==> config.mk <==
export PLATFORM = asap7
export DESIGN_NAME = gshare_predictor
export DESIGN_NICKNAME = d
export VERILOG_FILES = /design/src/rtl/gshare_predictor.sv
export SDC_FILE = /design/constraint.sdc
export NUM_CORES = 1
export LEC_CHECK = 0
export BUFFER_PORTS_ARGS = -buffer_cell BUFx2_ASAP7_75t_R
export CAP_MARGIN = 20
export CORE_ASPECT_RATIO = 1.1
export CORE_MARGIN = 1
export CORE_UTILIZATION = 60
export CORNER = BC
export CTS_BUF_LIST = BUFx8_ASAP7_75t_R
export CTS_CLUSTER_DIAMETER = 30
export DETAILED_ROUTE_END_ITERATION = 12
export GPL_ROUTABILITY_DRIVEN = 0
export MAX_ROUTING_LAYER = M5
export PLACE_DENSITY = 0.8
export SLEW_MARGIN = 20
export SYNTH_ARGS = -nofsm -noshare
export SYNTH_HDL_FRONTEND = slang
export SYNTH_SLANG_ARGS = --single-unit
==> constraint.sdc <==
# times in ps, capacitances in fF
create_clock -name clk -period 820 [get_ports clk]
set_input_delay 205 -clock clk [delete_from_list [all_inputs] [get_ports clk]]
set_output_delay 205 -clock clk [all_outputs]
set_load 1 [all_outputs]
==> src/rtl/gshare_predictor.sv <==
// gshare predictor: PC ^ global-history indexed saturating counters.
// Define PRED_STATS_EN to build resolved-branch and mispredict counters.
module gshare_predictor #(
    parameter int CNT_W = 2,
    parameter int IDX_W = 8,
    parameter int GHR_W = 8
) (
    input  logic             clk,
    input  logic             rst,
    input  logic             rdy,
    input  logic [31:0]      pd_pc,
    input  logic [31:0]      pd_inst,
    input  logic             pd_ena,
    output logic             pd_tk,
    output logic [31:0]      pd_off,
    output logic [GHR_W-1:0] pd_ghr,
    output logic             pd_busy,
    input  logic             fb_ena,
    input  logic [31:0]      fb_pc,
    input  logic             fb_tk,
    input  logic [GHR_W-1:0] fb_ghr,
    input  logic             fb_mis,
    output logic [31:0]      stat_br,
    output logic [31:0]      stat_mis
);

    localparam int DEPTH = 2 ** IDX_W;
    localparam logic [CNT_W-1:0] WNT = CNT_W'((2 ** (CNT_W - 1)) - 1);
    localparam logic [CNT_W-1:0] CMAX = '1;
    localparam logic [6:0] OP_BR = 7'h63;
    localparam logic [6:0] OP_JAL = 7'h6f;

    typedef enum logic {INIT, RUN} state_t;

    state_t           state;
    logic [IDX_W-1:0] ptr;
    logic [GHR_W-1:0] ghr;
    logic [CNT_W-1:0] tbl [DEPTH];

    logic             is_br;
    logic             is_jal;
    logic [IDX_W-1:0] rd_idx;
    logic [IDX_W-1:0] up_idx;
    logic [IDX_W-1:0] wr_idx;
    logic [CNT_W-1:0] up_cnt;
    logic [CNT_W-1:0] wr_val;
    logic             wr_en;
    logic             fb_acc;
    logic [GHR_W-1:0] ghr_nxt;
    logic             unused_bits;

    assign is_br   = pd_inst[6:0] == OP_BR;
    assign is_jal  = pd_inst[6:0] == OP_JAL;
    assign rd_idx  = pd_pc[IDX_W+1:2] ^ IDX_W'(ghr);
    assign up_idx  = fb_pc[IDX_W+1:2] ^ IDX_W'(fb_ghr);
    assign pd_busy = state == INIT;
    assign pd_ghr  = ghr;
    assign fb_acc  = rdy & ~pd_busy & fb_ena;

    assign unused_bits = ^{pd_pc[31:IDX_W+2], pd_pc[1:0],
                           fb_pc[31:IDX_W+2], fb_pc[1:0]};

    always_comb begin
        pd_tk  = 1'b0;
        pd_off = 32'd4;
        unique case (1'b1)
            is_br: begin
                pd_tk  = ~pd_busy & tbl[rd_idx][CNT_W-1];
                pd_off = {{19{pd_inst[31]}}, pd_inst[31], pd_inst[7],
                          pd_inst[30:25], pd_inst[11:8], 1'b0};
            end
            is_jal: begin
                pd_tk  = 1'b1;
                pd_off = {{11{pd_inst[31]}}, pd_inst[31], pd_inst[19:12],
                          pd_inst[20], pd_inst[30:21], 1'b0};
            end
            default: ;
        endcase
    end

    always_comb begin
        up_cnt = tbl[up_idx];
        if (fb_tk) begin
            if (up_cnt != CMAX) up_cnt = up_cnt + CNT_W'(1);
        end else if (up_cnt != '0) begin
            up_cnt = up_cnt - CNT_W'(1);
        end
    end

    // The init sweep owns the write port until RUN.
    assign wr_en  = rst & ((pd_busy & rdy) | fb_acc);
    assign wr_idx = pd_busy ? ptr : up_idx;
    assign wr_val = pd_busy ? WNT : up_cnt;

    always_ff @(posedge clk) begin
        if (wr_en) tbl[wr_idx] <= wr_val;
    end

    always_comb begin
        ghr_nxt = ghr;
        if (fb_ena & fb_mis) begin
            ghr_nxt = (fb_ghr << 1) | GHR_W'(fb_tk);
        end else if (pd_ena & is_br) begin
            ghr_nxt = (ghr << 1) | GHR_W'(pd_tk);
        end
    end

    always_ff @(posedge clk or negedge rst) begin
        if (!rst) begin
            state <= INIT;
            ptr   <= '0;
            ghr   <= '0;
        end else if (rdy) begin
            unique case (state)
                INIT: begin
                    ptr <= ptr + IDX_W'(1);
                    if (&ptr) state <= RUN;
                end
                RUN: ghr <= ghr_nxt;
            endcase
        end
    end

`ifdef PRED_STATS_EN
    always_ff @(posedge clk or negedge rst) begin
        if (!rst) begin
            stat_br  <= '0;
            stat_mis <= '0;
        end else if (fb_acc) begin
            stat_br <= stat_br + 32'd1;
            if (fb_mis) stat_mis <= stat_mis + 32'd1;
        end
    end
`else
    assign stat_br  = '0;
    assign stat_mis = '0;
`endif

endmodule

# Word-level counts from Yosys, hierarchy flattened
# Memories as Yosys holds them, arrays and structs flattened.
# Cells that the tools add are included.
dict set report word_totals {
  out_inout_bits 106
  inputBits 111
  ff_bits 17
  ram_bits 512
  wordCells 41
  n_memories 1
}
# memory words width read_ports rd_ports_with_merged_regs wr line
set memory_table {}
lappend memory_table {tbl 256 2 2 0 1 38} ;# logic [CNT_W-1:0] tbl [DEPTH];
dict set report op_classes {
  n_eq_ne 3
  add_sub_neg 3
  reduce_logical 5
  n_bitwise 13
  mux 13
}
# cell n
set op_table {}
lappend op_table {{one-hot mux 32 bit (2 select lines)} 1}
lappend op_table {{two-way mux 8 bit} 3}
lappend op_table {{bitwise OR 8 x 1 -> 8 bit} 2}
lappend op_table {{bitwise XOR 8 bit} 2}
lappend op_table {{== test 7 bit (second input constant)} 2}
lappend op_table {{adder 8 x 1 -> 8 bit (second input constant)} 1}
lappend op_table {{two-way mux 2 bit} 4}
lappend op_table {{AND reduction 8 bit} 1}
lappend op_table {{bitwise AND 1 bit} 7}
lappend op_table {{two-way mux 1 bit} 4}
lappend op_table {{nonzero test 2 bit} 2}
lappend op_table {{AND reduction 3 bit} 1}
lappend op_table {{adder 2 x 1 -> 2 bit (second input constant)} 1}
lappend op_table {{inequality test 2 bit (second input constant)} 1}
lappend op_table {{one-hot mux 1 bit (2 select lines)} 1}
lappend op_table {{AND reduction 2 bit} 1}
lappend op_table {{subtractor 2 x 1 -> 2 bit (second input constant)} 1}
lappend op_table {{inverter 1 bit} 1}
lappend op_table {{bitwise OR 1 bit} 1}

# Depth between registers and ports, before layout
# Gate-level depths: netlist of run 1.
# An unclocked memory read counts as a cell.
dict set report logic_depth {
  word_depth 7
  ltp_mapped 15
  mapped_depth_nobuf 10
}

# Least setup slack after synthesis of run 1
# Ideal clock, no wire load.
dict set report synth_path {
  path_type {input to output}
  startpoint {input pd_pc[2]}
  endpoint {output pd_tk}
  path_slack_ps 164.4
  arrival_time_ps 450.6
  path_stages 11
  path_buffers 3
  required_time_ps 615.0
  cell_sequence {XNOR2x2 BUFx2 BUFx2 BUFx2 AO21x1 OA211x2 OR4x1 AND2x2 AND5x1 OR3x1 OR2x2}
}
dict set report synth_between {
  elab_chain_cells 4
}
# item line
set synth_rtl {}
lappend synth_rtl {{from (decl)} 11} ;# input logic [31:0] pd_pc,
lappend synth_rtl {{bitwise XOR 8 bit} 54} ;# assign rd_idx = pd_pc[IDX_W+1:2] ^ IDX_W'(ghr);
lappend synth_rtl {{memory (256 x 2 bit)} n/a}
lappend synth_rtl {{bitwise AND 1 bit} 68} ;# pd_tk = ~pd_busy & tbl[rd_idx][CNT_W-1];
lappend synth_rtl {{one-hot mux 1 bit (2 select lines)} 66} ;# unique case (1'b1)
lappend synth_rtl {{to (decl)} 14} ;# output logic pd_tk,
# Every way passes these cells.

# Worst setup path in the final report of run 1
# Same ends and word-level chain as after synthesis.

==> results of run 1 <==
==> routing by layer <==
metal  vias up  routed length (um)  global-route usage, %
M1       13740                   -                      -
M2       21050                4456                  34.10
M3        2865                6680                  32.22
M4         384                1663                  2.943
M5           0                 421                  3.073
M6           0                   0                      -
M7           -                   0                      -
==> power groups by stage <==
stage / combinational [mW] / sequential [mW] / clock, mW
after global placement: 1.02 / 1.11 / 0
after CTS: 1.03 / 1.08 / 0.794
final: 1.05 / 1.08 / 0.798
after global routing: 1.07 / 1.08 / 0.828
after floorplan: 0.968 / 1.11 / 0
after detailed placement: 1.03 / 1.11 / 0
==> cell families (layout without fill, tap and decap cells) <==
group	count (synthesis)	count (layout)
compound gates	1185	1185
xor+xnor	34	34
buf+inv	737	559
flops	529	529
other cells	2	82
simple gates	1574	1574
==> layout make-up <==
class	count	area [um^2]
Sequential cell	529	155.7
Timing Repair Buffer	204	19.20
Fill cell	4326	349.6
Tap cell	291	8.486
Tie cell	82	3.587
Inverter	249	10.89
Clock inverter	29	1.473
Multi-Input combinational cell	2793	333.9
Clock buffer	77	13.47
==> state kept, by name, indices dropped and copies added (netlist names) <==
signal,cells
tbl,512
pd_ghr,8
ptr,8
state,1
==> worst max-delay path, stage by stage <==
cell and delay [ps]:
BUFx2 13, XNOR2x2 60, BUFx3 38, NAND2x1 8, OA211x2 27, OR3x1 21
AO21x1 16, OA211x2 25, OR5x1 37, AND5x1 20, OR3x1 25, OR2x2 20
BUFx2 14
==> layout by cell type (no fill, tap or decap), drive strengths merged, types with 51 or more instances in the layout <==
cell,instances
AO31,256
NAND2,674
AND2,286
OR3,68
INV,278
AO21,232
DFFHQN,512
BUF,281
NOR2,220
TIELO,65
AND3,215
OA31,256
OR2,51
OA211,344
==> how the worst min path moves through the flow <==
stage,from,end,slack (ps)
2_1_floorplan,ptr[7],state,42
3_3_place_gp,ptr[7],state,44
3_5_place_dp,ptr[7],state,44
4_1_cts,ptr[7],state,45
5_1_grt,ptr[7],state,46
6_report,ptr[7],state,45
==> Yosys cell counts (all sizes together) <==
cell	n
NAND2	674
DFFHQN	512
BUF	488
OA211	344
AND2	286
AO31	256
OA31	256
INV	249
AO21	232
NOR2	220
AND3	215
OR3	68
OR2	51
OA33	49
OR4	25
AND4	24
XOR2	18
DFFASRHQN	17
XNOR2	16
AOI21	9
OA21	9
OAI21	9
AO22	7
OR5	7
AOI211	5
OAI22	3
AND5	2
AOI22	2
NOR3	2
OA22	2
AO32	1
AOI221	1
TIEHI	1
TIELO	1
==> impl_metrics.py, run 1 <==
metrics = {
    "status": {
        "status": "complete, no violations",
    },
    "power_and_ir_drop": {
        "irDropWorstVdd_uv": 3233,
        "combPwrFrac_pct": 35.8,
        "power_density_mw_per_mm2": 5351,
        "intPower_mw": 1.870,
        "p_sw_mw": 1.055,
        "pwr-share-clk_pct": 27.3,
        "swShare_pct": 36.05,
        "p_leak_nw": 351.6,
        "power_frac_seq_pct": 36.9,
        "power_mw": 2.925,
    },
    "floorplanning": {
        "initial_core_util_pct": 60.54,
        "die_h_um": 33.54,
        "rows": 116,
        "io_pins": 217,
        "die_area_mm2": 0.001029,
        "core-area_um2": 896.4,
        "dieWidth_um": 30.68,
    },
    "layout": {
        "fin_area_um2": 546.7,
        "final_util_pct": 60.99,
        "finalNetCount": 4030,
        "diodes": 0,
        "syn_to_final_growth_pct": 0.7415,
        "drive_gt1_share_pct": 39.92,
        "instances_no_fill": 4254,
    },
    "placement": {
        "dp.cells": 4148,
        "dpl_cell_area_um2": 531.8,
        "pre_cts_ws_ps": 76.25,
        "detailed_place_hpwl_um": 7944,
        "io_buffers": 103,
    },
    "clock_tree": {
        "cts_tree": "done",
        "cts-resized-gates": 0,
        "cts_setup_buffers": 0,
        "cts_buffers": 60,
        "root_buffer": "BUFx8",
        "cts_hold_buf": 0,
        "clk_pin_slew_ps": 12,
        "clock_path_buffers": 3,
        "htree_levels": 2,
        "clkSinkCount": 529,
        "insertion_delay_ps": 74,
    },
    "sta": {
        "setup_ws_ps": 65.20,
        "worst_slew_pin_slew_ps": 271.1,
        "setup_violations": 0,
        "maxSlewHeadroom_pct": 15.29,
        "rsz0062_at_grt": "no",
        "max_freq_mhz": 1325,
        "period_minus_slack_ps": 754.8,
        "slew_viol_final": 0,
        "fin_hold_ws_ps": 44.69,
        "finalCritPeriodShare_pct": 92.05,
        "finalClockSkew_ps": 8.982,
        "hold_violations": 0,
        "setup_tns_ps": 0,
    },
    "synth": {
        "synth_top_area_share_pct": 27.51,
        "ys_warn_count": 1,
        "synth.distinct_cells": 39,
        "synth.cell_area_um2": 542.7,
        "synth.ff_latch_count": 529,
        "yosysSeqAreaShare_pct": 28.70,
        "yosys.area.top_type": "DFFHQNx1",
        "yosys.area_share.simple_pct": 25.58,
        "synth-compound-area-share_pct": 34.91,
        "ys_top_cells_by_area": "DFFHQNx1 28%, AO31x2 11%, NAND2x1 11%, OA31x2 10%, OA211x2 7.4%",
        "synth_area_per_cell_um2": 0.1336,
        "synthAdderAreaFrac_pct": 0,
        "synth_xor_area_share_pct": 1.005,
        "synthCells": 4061,
        "synth_comb_area_leader": "compound AO/OA/AOI/OAI gates",
    },
    "drt": {
        "drc_errors": 0,
        "routed_wl_um": 13220,
        "drtIter0Drc": 1033,
        "detail_route.wl_per_cell_um": 3.108,
        "vias_per_cell": 8.941,
        "antenna_left": 0,
        "vias": 38040,
        "drtPass1Iterations": 4,
    },
    "worst_setup_path": {
        "crit_start": "pd_pc[2]",
        "regToRegStartpoint": "state",
        "start_kind": "input port",
        "endpoint_kind": "output port",
        "critPathRequiredTime_ps": 615,
        "r2r-end": "tbl[55][1]",
        "crit_type": "input port to output port",
        "cp_max_fo": 29,
        "r2r_slack_ps": 365,
        "rr_worst_depth": 7,
        "arrival_ps": 550,
        "cp-endpoint": "pd_tk",
    },
    "global_route": {
        "grt_pass1_wl_um": 19110,
        "overflow": 0,
        "grt_max_degree": 115,
        "first_global_vias": 33210,
        "grt.total_usage_pct": 19.47,
    },
    "min_path": {
        "whs_path_depth": 1,
        "hold_class": "register to register",
    },
    "job": {
        "drv_cap": 0,
    },
}
Note: power is estimated with default switching activity, not from simulation.
==> inputs of run 2 (changes only) <==
--- a/config.mk
+++ b/config.mk
@@ -7,16 +7,18 @@
 export LEC_CHECK = 0
 export BUFFER_PORTS_ARGS = -buffer_cell BUFx2_ASAP7_75t_R
 export CAP_MARGIN = 20
+export CELL_PAD_IN_SITES_DETAIL_PLACEMENT = 0
+export CELL_PAD_IN_SITES_GLOBAL_PLACEMENT = 1
 export CORE_ASPECT_RATIO = 1.1
 export CORE_MARGIN = 1
-export CORE_UTILIZATION = 60
+export CORE_UTILIZATION = 55
 export CORNER = BC
 export CTS_BUF_LIST = BUFx8_ASAP7_75t_R
 export CTS_CLUSTER_DIAMETER = 30
 export DETAILED_ROUTE_END_ITERATION = 12
 export GPL_ROUTABILITY_DRIVEN = 0
 export MAX_ROUTING_LAYER = M5
-export PLACE_DENSITY = 0.8
+export PLACE_DENSITY_LB_ADDON = 0.1
 export SLEW_MARGIN = 20
 export SYNTH_ARGS = -nofsm -noshare
 export SYNTH_HDL_FRONTEND = slang
==> impl_metrics.py, run 2 (same netlist as run 1, synthesis figures left out) <==
metrics = {
    "sta": {
        "setup_ws_ps": 46.47,
        "period_minus_slack_ps": 773.5,
        "setup_violations": 0,
        "rsz0062_at_grt": "no",
        "hold_violations": 0,
        "slew_viol_final": 0,
        "maxSlewHeadroom_pct": 31.71,
        "finalCritPeriodShare_pct": 94.33,
        "max_freq_mhz": 1293,
        "worst_slew_pin_slew_ps": 218.5,
        "finalClockSkew_ps": 5.770,
        "setup_tns_ps": 0,
    },
    "floorplanning": {
        "initial_core_util_pct": 55.53,
        "rows": 121,
        "io_pins": 217,
        "die_area_mm2": 0.001116,
        "dieWidth_um": 31.95,
        "core-area_um2": 977.4,
        "die_h_um": 34.95,
    },
    "worst_setup_path": {
        "rr_worst_depth": 8,
        "cp_max_fo": 60,
        "arrival_ps": 569,
        "path_delay_family": "simple AND/OR/NAND/NOR gates",
        "crit_chain": "BUFx2 -> XNOR2x2 -> BUFx24 -> OA211x2 -> OR3x1 -> OA211x2 -> OR4x1 -> AND4x1 -> AND4x1 -> OR3x1 -> OR2x2 -> BUFx2",
        "regToRegStartpoint": "state",
        "endpoint_kind": "output port",
        "slowest_stage": "OA211x2",
        "r2r-end": "tbl[210][0]",
        "slowest_delay_ps": 53,
        "start_kind": "input port",
        "worstPathBufferInverterCount": 3,
        "r2r_slack_ps": 330,
        "critPathRequiredTime_ps": 615,
        "crit_type": "input port to output port",
    },
    "placement": {
        "pre_cts_ws_ps": 88.57,
        "detailed_place_hpwl_um": 8663,
        "dp.cells": 4169,
        "io_buffers": 103,
        "dpl_cell_area_um2": 532.5,
    },
    "clock_tree": {
        "cts_hold_buf": 0,
        "cts_tree": "done",
        "htree_levels": 3,
        "insertion_delay_ps": 71,
        "cts_buffers": 67,
        "clock_path_buffers": 3,
        "cts-resized-gates": 0,
        "clk_pin_slew_ps": 12,
        "root_buffer": "BUFx8",
        "clkSinkCount": 529,
        "cts_setup_buffers": 0,
    },
    "layout": {
        "drive_gt1_share_pct": 40.05,
        "diodes": 0,
        "instances_no_fill": 4278,
        "mostFrequentLayoutCell": "NAND2x1",
        "regMostFlops": "tbl",
        "fin_area_um2": 548.1,
        "final_cell_mix": "674 x NAND2x1, 512 x DFFHQNx1, 344 x OA211x2, 286 x AND2x2, 271 x INVx1",
        "finalNetCount": 4046,
        "syn_to_final_growth_pct": 0.9887,
        "largest_register_ffs": 512,
    },
    "drt": {
        "drtPass1Iterations": 6,
        "vias": 37940,
        "drc_errors": 0,
        "routed_wl_um": 14350,
        "antenna_left": 0,
        "m4_length_um": 1351,
        "detail_route.wl_per_cell_um": 3.355,
        "wl_m2_um": 5418,
        "wl_m3_um": 7154,
        "drtIter0Drc": 906,
        "vias_per_cell": 8.868,
    },
    "min_path": {
        "hold_class": "register to register",
        "hp-start": "ptr[7]",
        "hold-path-endpoint": "state",
        "whs_path_depth": 1,
    },
    "power_and_ir_drop": {
        "irDropWorstVdd_uv": 2052,
        "p_leak_nw": 352.2,
        "power_density_mw_per_mm2": 5411,
    },
    "job": {
        "drv_cap": 0,
    },
    "global_route": {
        "overflow": 0,
        "grt_use_m2_pct": 34.21,
        "grt_max_degree": 80,
        "grt_pass1_wl_um": 20570,
        "m4_usage_pct": 2.909,
        "grt.busiest_layer": "M2",
        "use_m3_pct": 31.57,
        "grt.total_usage_pct": 19.37,
        "first_global_vias": 33950,
    },
    "status": {
        "status": "complete, no violations",
    },
}
## run 2: cell count changes in the layout (fill, tap and decap cells not counted)
cell    delta
INVx2      -1
BUFx3     +14
INVx1      +2
BUFx6f     -6
BUFx24     -1
INVx4      -1
BUFx10     +2
INVx3      -2
BUFx8      +5
## run 2: final cells by class
cell class / count / area, um^2
Timing Repair Buffer: 213 / 19.52
Clock inverter: 27 / 1.268
Fill cell: 4949 / 429.3
Tap cell: 303 / 8.835
Multi-Input combinational cell: 2793 / 333.9
Clock buffer: 82 / 14.35
Inverter: 249 / 10.89
Sequential cell: 529 / 155.7
Tie cell: 82 / 3.587
## run 2: through the flow
step	hold slack (ps)	power, mW	util, %
finish	43.90	2.966	56.08
global route	45.67	3.028	56.08
CTS	43.60	2.955	56.08
detailed placement	44.76	2.151	54.48
global placement	44.36	2.144	54.44
floorplan	41.87	2.074	-
## run 2: metal layers
metal,vias up,part of all wire [%]
M7,-,0
M6,0,0
M5,0,3.0
M4,340,9.4
M3,2344,50
M2,21490,38
M1,13770,-
## run 2: worst max path at each step
stage                   from     to  slack [ps]  cells after the start
floorplan           pd_pc[2]  pd_tk         164                     11
global route        pd_pc[2]  pd_tk          62                     12
global placement    pd_pc[3]  pd_tk          88                     11
CTS                 pd_pc[2]  pd_tk          89                     12
detailed placement  pd_pc[2]  pd_tk          89                     12
finish              pd_pc[2]  pd_tk          46                     12
## run 2: where the power goes
group | internal [mW] | switching, mW | total, mW
sequential | 1.04 | 0.0354 | 1.08
combinational | 0.395 | 0.661 | 1.06
clock | 0.457 | 0.372 | 0.830
total | 1.90 | 1.07 | 2.97
==> inputs of run 3 (changes only) <==
--- a/config.mk
+++ b/config.mk
@@ -18,7 +18,7 @@
 export DETAILED_ROUTE_END_ITERATION = 12
 export GPL_ROUTABILITY_DRIVEN = 0
 export MAX_ROUTING_LAYER = M5
-export PLACE_DENSITY_LB_ADDON = 0.1
+export PLACE_DENSITY = 0.95
 export SLEW_MARGIN = 20
 export SYNTH_ARGS = -nofsm -noshare
 export SYNTH_HDL_FRONTEND = slang
==> impl_metrics.py, run 3 (same netlist as run 1, synthesis figures left out) <==
metrics = {
    "global_route": {
        "use_m3_pct": 28.91,
        "grt.busiest_layer": "M2",
        "grt_max_degree": 78,
        "grt.total_usage_pct": 17.44,
        "m4_usage_pct": 2.991,
        "grt_pass1_wl_um": 18880,
        "first_global_vias": 32680,
        "grt_use_m2_pct": 30.02,
        "overflow": 0,
    },
    "drt": {
        "drtPass1Iterations": 4,
        "drc_errors": 0,
        "antenna_left": 0,
        "routed_wl_um": 13020,
        "drtIter0Drc": 921,
        "vias_per_cell": 8.860,
        "vias": 37730,
        "detail_route.wl_per_cell_um": 3.058,
    },
    "clock_tree": {
        "cts_hold_buf": 0,
        "clk_pin_slew_ps": 12,
        "clock_path_buffers": 3,
        "clkSinkCount": 529,
        "cts_tree": "done",
        "cts_buffers": 59,
        "cts_setup_buffers": 0,
        "root_buffer": "BUFx8",
        "insertion_delay_ps": 73,
        "cts-resized-gates": 0,
        "htree_levels": 2,
    },
    "worst_setup_path": {
        "arrival_ps": 550,
        "cp_max_fo": 49,
        "r2r-end": "tbl[126][0]",
        "start_kind": "input port",
        "regToRegStartpoint": "state",
        "rr_worst_depth": 9,
        "endpoint_kind": "output port",
        "crit_type": "input port to output port",
        "critPathRequiredTime_ps": 615,
        "r2r_slack_ps": 324,
    },
    "sta": {
        "setup_tns_ps": 0,
        "max_freq_mhz": 1324,
        "setup_violations": 0,
        "worst_slew_pin_slew_ps": 221.5,
        "slew_viol_final": 0,
        "rsz0062_at_grt": "no",
        "setup_ws_ps": 64.80,
        "hold_violations": 0,
        "finalCritPeriodShare_pct": 92.10,
        "period_minus_slack_ps": 755.2,
        "fin_hold_ws_ps": 46.64,
        "maxSlewHeadroom_pct": 30.77,
        "finalClockSkew_ps": 6.450,
    },
    "layout": {
        "mostFrequentLayoutCell": "NAND2x1",
        "fin_area_um2": 546.0,
        "final_cell_mix": "674 x NAND2x1, 512 x DFFHQNx1, 344 x OA211x2, 286 x AND2x2, 270 x INVx1",
        "drive_gt1_share_pct": 39.79,
        "diodes": 0,
        "largest_register_ffs": 512,
        "finalNetCount": 4023,
        "regMostFlops": "tbl",
        "final_util_pct": 55.86,
        "fill_cells": 4654,
        "syn_to_final_growth_pct": 0.6046,
        "instances_no_fill": 4259,
    },
    "min_path": {
        "whs_path_depth": 2,
        "hold_class": "register to register",
        "hold-path-endpoint": "tbl[46][0]",
        "hp-start": "tbl[46][0]",
    },
    "floorplanning": {
        "io_pins": 217,
        "die_h_um": 34.95,
        "rows": 121,
        "dieWidth_um": 31.95,
        "die_area_mm2": 0.001116,
        "initial_core_util_pct": 55.53,
        "core-area_um2": 977.4,
    },
    "placement": {
        "dp.cells": 4154,
        "detailed_place_hpwl_um": 7944,
        "pre_cts_ws_ps": 93.62,
        "dpl_cell_area_um2": 531.2,
        "io_buffers": 103,
    },
    "status": {
        "status": "complete, no violations",
    },
    "power_and_ir_drop": {
        "irDropWorstVdd_uv": 1956,
        "power_mw": 2.898,
        "p_leak_nw": 350.2,
        "power_density_mw_per_mm2": 5308,
    },
    "job": {
        "drv_cap": 0,
    },
}
[run 3: cell types whose count changed in the layout (fill, tap and decap cells not counted), sizes merged]
cell     delta
BUF        -23
CKINVDC     +1
INV         +3
[run 3: cell type report]
type	instances	area (um^2)	area share, %
Clock inverter	31	1.837	0.3365
Multi-Input combinational cell	2793	333.9	61.15
Tap cell	303	8.835	1.618
Clock buffer	74	12.95	2.371
Timing Repair Buffer	198	18.27	3.346
Inverter	249	10.89	1.995
Tie cell	82	3.587	0.6569
Sequential cell	529	155.7	28.52
[run 3: worst max path at each step]
| stage | start | end | slack (ps) | cells past startpoint |
|---|---|---|---|---|
| after CTS | pd_pc[3] | pd_tk | 93 | 12 |
| final | pd_pc[2] | pd_tk | 65 | 12 |
| after global placement | pd_pc[3] | pd_tk | 93 | 12 |
| after global routing | pd_pc[3] | pd_tk | 81 | 12 |
| after detailed placement | pd_pc[3] | pd_tk | 94 | 12 |
| after floorplan | pd_pc[2] | pd_tk | 164 | 11 |
[run 3: layer usage]
metal / part of all wire [%] / wire, um
M7: 0 / 0
M6: 0 / 0
M5: 3.2 / 417
M4: 12 / 1530
M3: 51 / 6581
M2: 34 / 4492
[run 3: power breakdown]
part / internal [mW] / switching (mW)
Sequential: 1.04 / 0.0356
Clock: 0.416 / 0.366
Combinational: 0.392 / 0.644
[run 3: worst max-delay path: stages]
cell and delay, ps:
BUFx2 13, XNOR2x2 36, BUFx6f 27, OA211x2 47, OR3x1 20, OA211x2 27, OR4x1 28, AND2x2 18
AND5x1 19, OR3x1 26, OR2x2 20, BUFx2 14
